===== src/rtl/psg_write_decoder_pkg.sv =====
// Shared definitions for the SN76489 PSG write decoder.
//
// Contents:
//   reg_type_e     - register type bit carried in the latch (tone/noise vs attenuation)
//   NOISE_CHANNEL  - channel number that selects the noise register when the type is tone
//   ATTEN_RESET    - attenuation reset value (fully silent)
//   busy_state_e   - state encoding of the write busy timer FSM
package psg_write_decoder_pkg;

  typedef enum logic {
    REG_TONE  = 1'b0,
    REG_ATTEN = 1'b1
  } reg_type_e;

  localparam logic [1:0] NOISE_CHANNEL = 2'd3;
  localparam logic [3:0] ATTEN_RESET   = 4'hF;

  typedef enum logic {
    BUSY_IDLE   = 1'b0,
    BUSY_ACTIVE = 1'b1
  } busy_state_e;

endpackage


===== src/rtl/psg_write_decoder_busy_timer.sv =====
// write_busy_timer: holds READY low for WRITE_CYCLES cycles after a write.
//
// Ports:
//   clk    in   system clock
//   rst_n  in   synchronous active-low reset
//   start  in   one-cycle pulse: an accepted write is being applied this cycle
//   ready  out  high while idle (r_state == BUSY_IDLE)
//
// The FSM state is kept in r_state (busy_state_e) so it can be observed directly.
module write_busy_timer
  import psg_write_decoder_pkg::*;
#(
  parameter int WRITE_CYCLES = 32
) (
  input  logic clk,
  input  logic rst_n,
  input  logic start,
  output logic ready
);

  localparam int CNT_W = (WRITE_CYCLES > 1) ? $clog2(WRITE_CYCLES) : 1;
  localparam logic [CNT_W-1:0] LOAD = CNT_W'(WRITE_CYCLES - 1);

  busy_state_e      r_state;
  busy_state_e      w_state_next;
  logic [CNT_W-1:0] r_cnt;
  logic [CNT_W-1:0] w_cnt_next;

  always_ff @(posedge clk) begin
    if (!rst_n) begin
      r_state <= BUSY_IDLE;
      r_cnt   <= '0;
    end else begin
      r_state <= w_state_next;
      r_cnt   <= w_cnt_next;
    end
  end

  // BUSY spans counts LOAD..0 inclusive, i.e. exactly WRITE_CYCLES cycles.
  always_comb begin
    w_state_next = r_state;
    w_cnt_next   = r_cnt;
    case (r_state)
      BUSY_IDLE: begin
        if (start) begin
          w_state_next = BUSY_ACTIVE;
          w_cnt_next   = LOAD;
        end
      end
      BUSY_ACTIVE: begin
        if (r_cnt == '0) begin
          w_state_next = BUSY_IDLE;
        end else begin
          w_cnt_next = r_cnt - CNT_W'(1);
        end
      end
      default: w_state_next = BUSY_IDLE;
    endcase
  end

  assign ready = (r_state == BUSY_IDLE);

endmodule


===== src/rtl/psg_write_decoder.sv =====
// psg_write_decoder: host-side register interface of the SN76489 PSG.
//
// Ports:
//   clk, rst_n          clock, synchronous active-low reset
//   data[7:0]           host write byte
//   cs_n, we_n          active-low chip select / write enable
//   ready               high = a write can be accepted
//   tone0..tone2        tone period registers (TONE_BITS wide)
//   atten0..atten3      attenuation registers, atten3 = noise channel
//   noise_control[2:0]  {FB, NF1, NF0}
//   restart_noise       one-cycle pulse on every noise register write
//
// Handshake: a write is the rising edge of req = !cs_n & !we_n, sampled at a
// clock edge while ready is high. Edges seen while ready is low are dropped,
// and a held req never repeats. The accepted byte is applied one edge later,
// at which point ready drops for WRITE_CYCLES cycles.
module psg_write_decoder
  import psg_write_decoder_pkg::*;
#(
  parameter int WRITE_CYCLES = 32,
  parameter int TONE_BITS    = 10
) (
  input  logic                 clk,
  input  logic                 rst_n,
  input  logic [7:0]           data,
  input  logic                 cs_n,
  input  logic                 we_n,
  output logic                 ready,
  output logic [TONE_BITS-1:0] tone0,
  output logic [TONE_BITS-1:0] tone1,
  output logic [TONE_BITS-1:0] tone2,
  output logic [3:0]           atten0,
  output logic [3:0]           atten1,
  output logic [3:0]           atten2,
  output logic [3:0]           atten3,
  output logic [2:0]           noise_control,
  output logic                 restart_noise
);

  logic                 w_req;
  logic                 w_ready;
  logic                 w_is_latch;
  logic [2:0]           w_sel;
  logic [1:0]           w_ch;
  reg_type_e            w_type;

  logic                 r_req_d;
  logic                 r_accept;
  logic [7:0]           r_data;
  logic [2:0]           r_latch;
  logic [TONE_BITS-1:0] r_tone [3];
  logic [3:0]           r_atten [4];
  logic [2:0]           r_noise;
  logic                 r_restart;

  assign w_req = ~cs_n & ~we_n;

  // Decode of the byte captured with the accept; a latch byte selects its
  // own target, a data byte reuses the stored latch.
  assign w_is_latch = r_data[7];
  assign w_sel      = w_is_latch ? r_data[6:4] : r_latch;
  assign w_ch       = w_sel[2:1];
  assign w_type     = reg_type_e'(w_sel[0]);

  write_busy_timer #(
    .WRITE_CYCLES(WRITE_CYCLES)
  ) u_busy_timer (
    .clk  (clk),
    .rst_n(rst_n),
    .start(r_accept),
    .ready(w_ready)
  );

  always_ff @(posedge clk) begin
    if (!rst_n) begin
      // req history resets high so a request held through reset is not an edge
      r_req_d   <= 1'b1;
      r_accept  <= 1'b0;
      r_data    <= '0;
      r_latch   <= 3'b000;
      r_noise   <= '0;
      r_restart <= 1'b0;
      for (int i = 0; i < 3; i++) r_tone[i] <= '0;
      for (int i = 0; i < 4; i++) r_atten[i] <= ATTEN_RESET;
    end else begin
      r_req_d   <= w_req;
      r_accept  <= w_req & ~r_req_d & w_ready;
      r_data    <= data;
      r_restart <= 1'b0;
      if (r_accept) begin
        if (w_is_latch) r_latch <= r_data[6:4];
        if (w_type == REG_ATTEN) begin
          r_atten[w_ch] <= r_data[3:0];
        end else if (w_ch == NOISE_CHANNEL) begin
          r_noise   <= r_data[2:0];
          r_restart <= 1'b1;
        end else begin
          // Byte-granular tone update: latch byte fills the low nibble,
          // data byte fills the upper bits.
          for (int i = 0; i < 3; i++) begin
            if (w_ch == 2'(i)) begin
              if (w_is_latch) r_tone[i][3:0] <= r_data[3:0];
              else            r_tone[i][TONE_BITS-1:4] <= r_data[TONE_BITS-5:0];
            end
          end
        end
      end
    end
  end

  assign ready         = w_ready;
  assign tone0         = r_tone[0];
  assign tone1         = r_tone[1];
  assign tone2         = r_tone[2];
  assign atten0        = r_atten[0];
  assign atten1        = r_atten[1];
  assign atten2        = r_atten[2];
  assign atten3        = r_atten[3];
  assign noise_control = r_noise;
  assign restart_noise = r_restart;

endmodule


===== config.mk =====
export PLATFORM = asap7
export DESIGN_NAME = psg_write_decoder
export DESIGN_NICKNAME = d
export VERILOG_FILES = /design/src/rtl/psg_write_decoder_pkg.sv /design/src/rtl/psg_write_decoder_busy_timer.sv /design/src/rtl/psg_write_decoder.sv
export SDC_FILE = /design/constraint.sdc
export NUM_CORES = 1
export LEC_CHECK = 0
export ABC_AREA = 1
export BUFFER_PORTS_ARGS = -buffer_cell BUFx2_ASAP7_75t_R
export CORE_UTILIZATION = 35
export CORNER = BC
export CTS_CLUSTER_SIZE = 25
export DETAILED_ROUTE_END_ITERATION = 16
export GPL_TIMING_DRIVEN = 0
export SKIP_CTS_REPAIR_TIMING = 1
export SLEW_MARGIN = 25
export SYNTH_ARGS = -nofsm -noshare
export SYNTH_HDL_FRONTEND = slang
export SYNTH_HIERARCHICAL = 1
export SYNTH_MINIMUM_KEEP_SIZE = 0
export SYNTH_SLANG_ARGS = --single-unit

===== constraint.sdc =====
# times in ps, capacitances in fF
create_clock -name clk -period 240 [get_ports clk]
set_input_delay 0 -clock clk [delete_from_list [all_inputs] [get_ports clk]]
set_output_delay 0 -clock clk [all_outputs]
set_load 0.5 [all_outputs]

==> results of run 1 <==
==> cell usage in the layout (no fill, tap or decap) <==
cell type	n
BUFx6f	1
NAND3x2	1
INVx1	79
AND2x2	20
BUFx2	110
AO21x1	6
AND2x4	1
INVx5	1
NOR2x2	6
AOI21x1	30
NOR2x1	33
DFFHQNx1	69
OA211x2	1
INVx3	3
BUFx3	4
AOI22x1	3
BUFx4	9
OR4x1	7
AND5x1	1
NAND2x1	28
OR3x4	1
AND3x1	3
AO22x1	1
NAND3x1	11
BUFx4f	2
OAI21x1	39
NOR3x1	1
NAND2x2	3
==> final timing paths <==
path,from,end,slack (ps),depth (start not counted)
hold / removal,we_n,r_req_d,6,6
setup / recovery,r_data[7],r_tone[2][1],28,8
hold reg to reg,r_tone[2][7],r_tone[2][7],35,1
setup reg to reg,r_data[7],r_tone[2][1],28,8
==> metrics by stage <==
step           hold slack (ps)  power (mW)  instances
2_1_floorplan             2.15       0.522        355
3_3_place_gp              13.8       0.541        501
3_5_place_dp              13.8       0.541        501
4_1_cts                  -37.6       0.805        516
5_1_grt                   5.57       0.839        558
6_report                  6.00       0.816        558
==> where the power goes <==
part / switching, mW / internal, mW
combinational: 0.0519 / 0.0406
sequential: 0.00603 / 0.442
clock: 0.148 / 0.127
==> Yosys cell counts (all sizes together) <==
| cell type | number |
|---|---|
| NOR3 | 1 |
| AO22 | 1 |
| AND2 | 21 |
| OR4 | 7 |
| BUF | 8 |
| NAND2 | 31 |
| OA211 | 1 |
| AOI22 | 3 |
| OAI21 | 39 |
| NAND3 | 12 |
| NOR2 | 39 |
| AND5 | 1 |
| AOI21 | 30 |
| DFFHQN | 69 |
| INV | 82 |
| AND3 | 3 |
| AO21 | 6 |
| OR3 | 1 |
==> registers in the layout, indices dropped and copies added, names as in the netlist <==
signal,flops
noise_control,3
r_data,8
r_accept,1
u_busy_timer/r_state,1
restart_noise,1
r_atten,16
r_latch,3
r_req_d,1
u_busy_timer/r_cnt,5
r_tone,30
==> cell type report <==
cell class	count	share of cell area, %
well taps	84	4.28
clock buffers	14	2.39
plain buffers	8	1.25
clock inverters	1	0.127
repair buffers	104	13.2
multi-input cells	196	37.1
flip-flops and latches	69	35.1
inverters	82	6.47
==> metal layers <==
metal | GRT usage (%) | wire, um
M7 | 0 | 0
M6 | 0 | 0
M5 | 2.53 | 29
M4 | 2.97 | 61
M3 | 10.4 | 379
M2 | 12.9 | 365
==> worst reg2reg max path: cells and delay by family (launching register included) <==
family,cells,stage delay [ps]
AO/OA/AOI/OAI,3,79
buffers and inverters,2,28
flip-flops,1,38
AND/OR/NAND/NOR,3,54
==> logic make-up (layout without fill, tap and decap cells) <==
kind of cell / count (synthesis) / after routing
AO/OA/AOI/OAI: 80 / 80
buffers and inverters: 90 / 209
flip-flops: 69 / 69
AND/OR/NAND/NOR: 116 / 116
==> flow_summary.ini, run 1 <==
[run_status]
run_status = finished clean

[synthesis]
synth_xor_xnor_area_share_pct = 0
synthesized_area_fraction_occupied_by_ao_oa_aoi_and_oai_cells_pct = 20.2
ranking_of_synthesized_cells_by_area = DFFHQNx1 (44%), OAI21x1 (9.9%), AOI21x1 (7.6%), INVx1 (7.5%), NOR2x1 (6.3%)
ff_latch_count_synth = 69
synth.top_cell.area_share_pct = 43.9
dominant_combinational_cell_family_by_area_after_synthesis = simple AND/OR/NAND/NOR gates
synth_warnings = 33
ys_seq_area_share_pct = 43.9
post_synth_inst_count = 355
synth_largest_area_cell = DFFHQNx1
synth.lib_cells_used.distinct = 26
mappedNetlistNets = 367
post_synth_and_or_nand_nor_area_fraction_pct = 26.2
adder_cell_area_share_of_the_yosys_netlist_pct = 0
netlist_area_um2 = 45.8
syn_avg_cell_area_um2 = 0.129

[floorplanning]
standard_cell_core_area_um2 = 129
floorplan.die.width_um = 13.4
floorplan.die_area_um2 = 181
io_pins = 63
core.rowCount = 42
initial_utilization_pct = 35.4
die_h_um = 13.4

[cells_and_area]
syn_to_final_growth_pct = 25.1
final-seq-area_um2 = 20.1
drive_above_1_share_pct = 34.4
antenna_cells_inserted = 0
final_cell_area_um2 = 57.3
fin_nets = 482
fin_util_pct = 44.3
footprint_of_the_multi_input_gates_um2 = 21.2
final.fill_count = 687

[clock_tree]
clock_buffers_created_by_tritoncts = 9
cts.clk_slew.worst_paths_ps = 16
max-clock-path-buffers = 2
tritoncts_num_sinks = 69
cts_tree = built
clock-root-buffer = BUFx4
clkLatencyLatePin_ps = 47
cts-htree-levels = 3

[timing]
slew_headroom_pct = 77.1
timing.final.max_slew_violations = 0
fmaxAchievable_mhz = 4710
finalClockSkew_ps = 3.23
timing.final.crit_share_pct = 88.4
hold_viol = 0
fin_crit_ps = 212
grt_setup_unrepaired = no
setup-tns-final_ps = 0
tightest_slew_ps = 73.3
finalWorstSetupSlack_ps = 27.8
timing.final.setup_violations = 0

[detailed_routing]
total_via_count_after_detailed_routing = 3099
dr.pass1.iters = 3
remaining_drc_errors = 0
wl_per_cell_um = 1.50
wirelength_um = 835
via_per_inst = 5.55
final_antenna_net_count = 0
detailedRoute.firstIterationViolations = 30

[grt]
globalRouteTotalUtil_pct = 5.84
grt_pass1_vias = 2827
grt-ovfl-total = 0
grt_max_degree = 11
grt_pass1_wl_um = 1320

[power]
p_leak_nw = 35.2
power_per_cell_area_nw_per_um2 = 14200
vdd_drop_max_mv = 3.28

[place]
portBuffers = 62
pre_cts_ws_ps = 31.8
detailed_placer_s_ending_hpwl_um = 633
placed_cell_area_um2 = 52.8
globalplace.congestion = 0.523

[critical_path]
worst-path-max-fanout = 9
worstPathArrival_ps = 246
timing.setup.critical_path_class = reg -> reg
crit_slowest_cell = AOI21x1
crit_path_end_kind = flip-flop
worst_path_max_stage_delay_ps = 39
worstPathRequired_ps = 274
cp_cell_sequence = BUFx6f > INVx5 > NOR2x2 > OAI21x1 > NOR2x2 > AOI21x1 > NAND2x1 > OAI21x1
critical_path.top_delay_family = compound AO/OA/AOI/OAI gates
critical_path.startpoint_type = flip-flop
crit_buf_inv = 2

[run]
drv.max_cap_violation_count = 0

[worst_hold_path]
worst_hold_path_type = in -> reg
Note: power is estimated with default switching activity, not from simulation.
==> run 2, diff against run 1 <==
- CELL_PAD_IN_SITES_DETAIL_PLACEMENT: default -> 0
- CELL_PAD_IN_SITES_GLOBAL_PLACEMENT: default -> 1
- PLACE_DENSITY_LB_ADDON: default -> 0.1
==> run 2 against run 1 <==
Compared with the run above: critical path depth unchanged; clock power about the same; largest cell class unchanged; power up 0.14%; fmax up 0.43%; first-iteration DRC count up 63%; largest power group unchanged; core utilization about the same; sequential power about the same; global-route usage up 0.12 points; combinational power about the same; final area about the same.
==> flow_summary.ini, run 2 (same netlist as run 1, synthesis figures left out) <==
[run_status]
run_status = finished clean

[grt]
globalRouteTotalUtil_pct = 5.96
grt-ovfl-total = 0
grt_max_degree = 11
grt_pass1_vias = 2801
grt_pass1_wl_um = 1330

[cells_and_area]
largest_register_ffs = 30
layout.cells.non_filler = 559
syn_to_final_growth_pct = 25.1
biggestRegsByFlops = r_tone: 30 flops, r_atten: 16 flops, r_data: 8 flops
final_cell_mix = BUFx2 (112), INVx1 (79), DFFHQNx1 (69)
fin_nets = 482
largest_register = r_tone
mostFrequentLayoutCell = BUFx2
fin_util_pct = 44.3
drive_above_1_share_pct = 34.5
antenna_cells_inserted = 0

[floorplanning]
initial_utilization_pct = 35.4
core.rowCount = 42
standard_cell_core_area_um2 = 129
floorplan.die.width_um = 13.4
floorplan.die_area_um2 = 181
io_pins = 63
die_h_um = 13.4

[power]
power_per_cell_area_nw_per_um2 = 14300
power.total_uw = 817
p_leak_nw = 35.2
vdd_drop_max_mv = 3.89

[timing]
grt_setup_unrepaired = no
fmaxAchievable_mhz = 4730
timing.final.max_slew_violations = 0
timing.final.crit_share_pct = 88.1
finalWorstSetupSlack_ps = 28.7
finalClockSkew_ps = 2.49
setup-tns-final_ps = 0
slew_headroom_pct = 77.9
tightest_slew_ps = 70.9
timing.final.setup_violations = 0
hold_viol = 0
fin_crit_ps = 211

[clock_tree]
cts.clk_slew.worst_paths_ps = 16
max-clock-path-buffers = 2
clkLatencyLatePin_ps = 46
clock_buffers_created_by_tritoncts = 9
cts-htree-levels = 3
clock-root-buffer = BUFx4
cts_tree = built
tritoncts_num_sinks = 69

[critical_path]
crit_buf_inv = 2
worst-path-max-fanout = 9
path_depth = 8
worstPathRequired_ps = 274
cp_cell_sequence = BUFx6f > INVx5 > NOR2x2 > OAI21x1 > NOR2x2 > AOI21x1 > NAND2x1 > OAI21x1
worst_path_max_stage_delay_ps = 39
crit_slowest_cell = DFFHQNx1
rr_worst_depth = 8
crit_path_end_kind = flip-flop
worstPathArrival_ps = 245
critical_path.startpoint_type = flip-flop
timing.setup.critical_path_class = reg -> reg
critical_path.top_delay_family = compound AO/OA/AOI/OAI gates

[detailed_routing]
detailedRoute.firstIterationViolations = 49
final_antenna_net_count = 0
dr.pass1.iters = 2
wl_per_cell_um = 1.49
remaining_drc_errors = 0
total_via_count_after_detailed_routing = 3060
wirelength_um = 834
via_per_inst = 5.47

[run]
drv.max_cap_violation_count = 0

[place]
pre_cts_ws_ps = 32.7
detailed_placer_s_ending_hpwl_um = 634
dp_cells = 501
globalplace.congestion = 0.512
portBuffers = 62

[worst_hold_path]
timing.hold.worst_path_depth = 6
worst_hold_path_type = in -> reg
run 2: cell types whose count changed in the layout (fill, tap and decap cells not counted), sizes merged:
cell and delta:
BUF +1
run 2: final cells by class:
class                           count  area, um^2
Tap cell                           84        2.45
Inverter                           82        3.70
Multi-Input combinational cell    196        21.2
Timing Repair Buffer              104        7.58
Buffer                              8       0.714
Fill cell                         705        71.9
Clock inverter                      1      0.0729
Sequential cell                    69        20.1
Clock buffer                       15        1.40
run 2: path summary, 6_finish.rpt:
check / start / endpoint / slack (ps)
max reg2reg: r_data[7] / r_tone[2][1] / 29
min: cs_n / r_accept / 8
min reg2reg: r_req_d / r_accept / 34
max: r_data[7] / r_tone[2][1] / 29
run 2: metal layers:
metal / share of wire (%) / wire length, um / track usage, %
M7: 0 / 0 / 0
M6: 0 / 0 / 0
M5: 4.3 / 36 / 3.11
M4: 6.5 / 54 / 2.57
M3: 43 / 355 / 9.80
M2: 46 / 387 / 14.2
run 2: worst register-to-register path, stage delays in order (launching register included):
cell and delay, ps:
DFFHQNx1 39, BUFx6f 19, INVx5 9, NOR2x2 9, OAI21x1 32, NOR2x2 28
AOI21x1 39, NAND2x1 17, OAI21x1 8
run 2: power breakdown:
| group | total, mW | switching [mW] | internal [mW] |
|---|---|---|---|
| Sequential | 0.448 | 0.00601 | 0.442 |
| Combinational | 0.0924 | 0.0518 | 0.0406 |
| Clock | 0.277 | 0.149 | 0.128 |
| Total | 0.817 | 0.207 | 0.610 |
run 2: through the flow:
stage                     cell area (um^2)  hold WS (ps)
after floorplan                       45.8          2.15
after global placement                52.8          13.9
final                                 57.3          7.59
after CTS                             54.2         -37.8
after detailed placement              52.8          13.8
after global routing                  57.3          4.90
==> run 3, diff against run 2 <==
- BUFFER_PORTS_ARGS: -buffer_cell BUFx2_ASAP7_75t_R -> -buffer_cell BUFx3_ASAP7_75t_R
- RECOVER_POWER: default -> 50
==> run 3 against run 2 <==
Compared with the run above: sequential cell count stayed put; wire length rose by 0.60%; core utilization rose by 0.24 points; non-clock buffer count stayed put; fmax rose by 0.74%; first-iteration DRC count fell by 47%; worst hold slack got worse by 0.82 ps; final area up 0.53%; clock skew decreased by 0.20 ps; global-route usage hardly changed; worst setup slack better by 1.6 ps; largest power group unchanged; highest routed layer unchanged.
==> flow_summary.ini, run 3 (same netlist as run 1, synthesis figures left out) <==
[run_status]
run_status = finished clean

[clock_tree]
cts_tree = built
clock-root-buffer = BUFx4
tritoncts_num_sinks = 69
cts-htree-levels = 3
max-clock-path-buffers = 2
clkLatencyLatePin_ps = 46
clock_buffers_created_by_tritoncts = 9
cts.clk_slew.worst_paths_ps = 17

[timing]
timing.final.max_slew_violations = 0
hold_slack_ps = 6.77
tightest_slew_ps = 72.1
setup-tns-final_ps = 0
finalClockSkew_ps = 2.30
fmaxAchievable_mhz = 4770
hold_viol = 0
grt_setup_unrepaired = no
slew_headroom_pct = 77.5
timing.final.setup_violations = 0
fin_crit_ps = 210
timing.final.crit_share_pct = 87.4

[cells_and_area]
biggestRegsByFlops = r_tone: 30 flops, r_atten: 16 flops, r_data: 8 flops
largest_register = r_tone
final_cell_mix = BUFx2 (98), INVx1 (80), DFFHQNx1 (69)
fin_nets = 482
final.fill_count = 724
layout.cells.non_filler = 558
antenna_cells_inserted = 0
footprint_of_the_multi_input_gates_um2 = 21.2
mostFrequentLayoutCell = BUFx2
final-seq-area_um2 = 20.1
syn_to_final_growth_pct = 25.8
largest_register_ffs = 30
drive_above_1_share_pct = 34.2

[critical_path]
r2r-end = r_tone[2][1]
worstPathRequired_ps = 274
r2r-start = r_data[7]
worstPathArrival_ps = 244
crit_path_end_kind = flip-flop
timing.setup.critical_path_class = reg -> reg
rr_worst_depth = 8
regToRegSetupSlack_ps = 30
critical_path.startpoint_type = flip-flop
worst-path-max-fanout = 9

[grt]
globalRouteTotalUtil_pct = 5.96
grt_max_degree = 11
global_route.usage.m2_pct = 13.8
groute.layer.m3.usage_pct = 10.1
globalRoute.busiestLayer = M2
groute.layer.m4.usage_pct = 2.49
grt_pass1_wl_um = 1320
grt_pass1_vias = 2796
grt-ovfl-total = 0

[detailed_routing]
remaining_drc_errors = 0
via_per_inst = 5.46
wl_per_cell_um = 1.50
detailedRoute.firstIterationViolations = 26
total_via_count_after_detailed_routing = 3046
wirelength_um = 839
final_antenna_net_count = 0
dr.pass1.iters = 3

[floorplanning]
die_h_um = 13.4
standard_cell_core_area_um2 = 129
floorplan.die_area_um2 = 181
initial_utilization_pct = 35.4
floorplan.die.width_um = 13.4
io_pins = 63
core.rowCount = 42

[worst_hold_path]
timing.hold.worst_path_depth = 6
timing.hold.worst_endpoint = r_accept
hold_crit_start = we_n
worst_hold_path_type = in -> reg

[power]
vdd_drop_max_mv = 3.58
p_leak_nw = 35.6
power.total_uw = 848
power_per_cell_area_nw_per_um2 = 14700

[run]
drv.max_cap_violation_count = 0

[place]
globalplace.congestion = 0.512
portBuffers = 62
detailed_placer_s_ending_hpwl_um = 635
dp_cells = 501
==> run 3: cell count changes in the layout (fill, tap and decap cells not counted), sizes merged <==
cell  before  now
INV       83   82
==> run 3: metrics by stage <==
| stage | setup slack (ps) | utilization, % | area (um^2) |
|---|---|---|---|
| after floorplan | 49.9 | - | 45.8 |
| after global placement | 34.3 | 41.5 | 53.7 |
| after detailed placement | 34.8 | 41.5 | 53.7 |
| after CTS | 31.0 | 42.8 | 55.3 |
| after global routing | 20.3 | 44.6 | 57.6 |
| final | 30.2 | 44.6 | 57.6 |
==> run 3: layer usage <==
metal	routed length (um)	up-vias
M7	0	-
M6	0	0
M5	38	0
M4	51	40
M3	372	103
M2	376	1578
M1	-	1325
==> run 3: final cells by class <==
cell class | count | area share, %
Inverter | 82 | 6.38
Multi-Input combinational cell | 196 | 36.9
Clock buffer | 15 | 2.86
Sequential cell | 69 | 34.9
Tap cell | 84 | 4.25
Timing Repair Buffer | 104 | 13.4
Buffer | 8 | 1.24
==> run 3: how the worst max path moves through the flow <==
stage	startpoint	slack (ps)	cells after the start	to
floorplan	r_data[7]	50	8	r_tone[2][0]
global placement	r_data[7]	34	8	r_tone[2][2]
detailed placement	r_data[7]	35	8	r_tone[2][2]
CTS	r_data[7]	31	8	r_tone[2][1]
global route	r_data[7]	20	8	r_tone[2][1]
finish	r_data[7]	30	8	r_tone[2][1]
==> run 3: power breakdown <==
part | internal (mW) | switching, mW
combinational | 0.0418 | 0.0515
sequential | 0.442 | 0.00604
clock | 0.158 | 0.149
==> run 3: critical path, stage by stage (launching register included) <==
cell and delay, ps:
DFFHQNx1 39, BUFx6f 19, INVx5 8, NOR2x2 8
OAI21x1 32, NOR2x2 26, AOI21x1 39, NAND2x1 14
OAI21x1 8
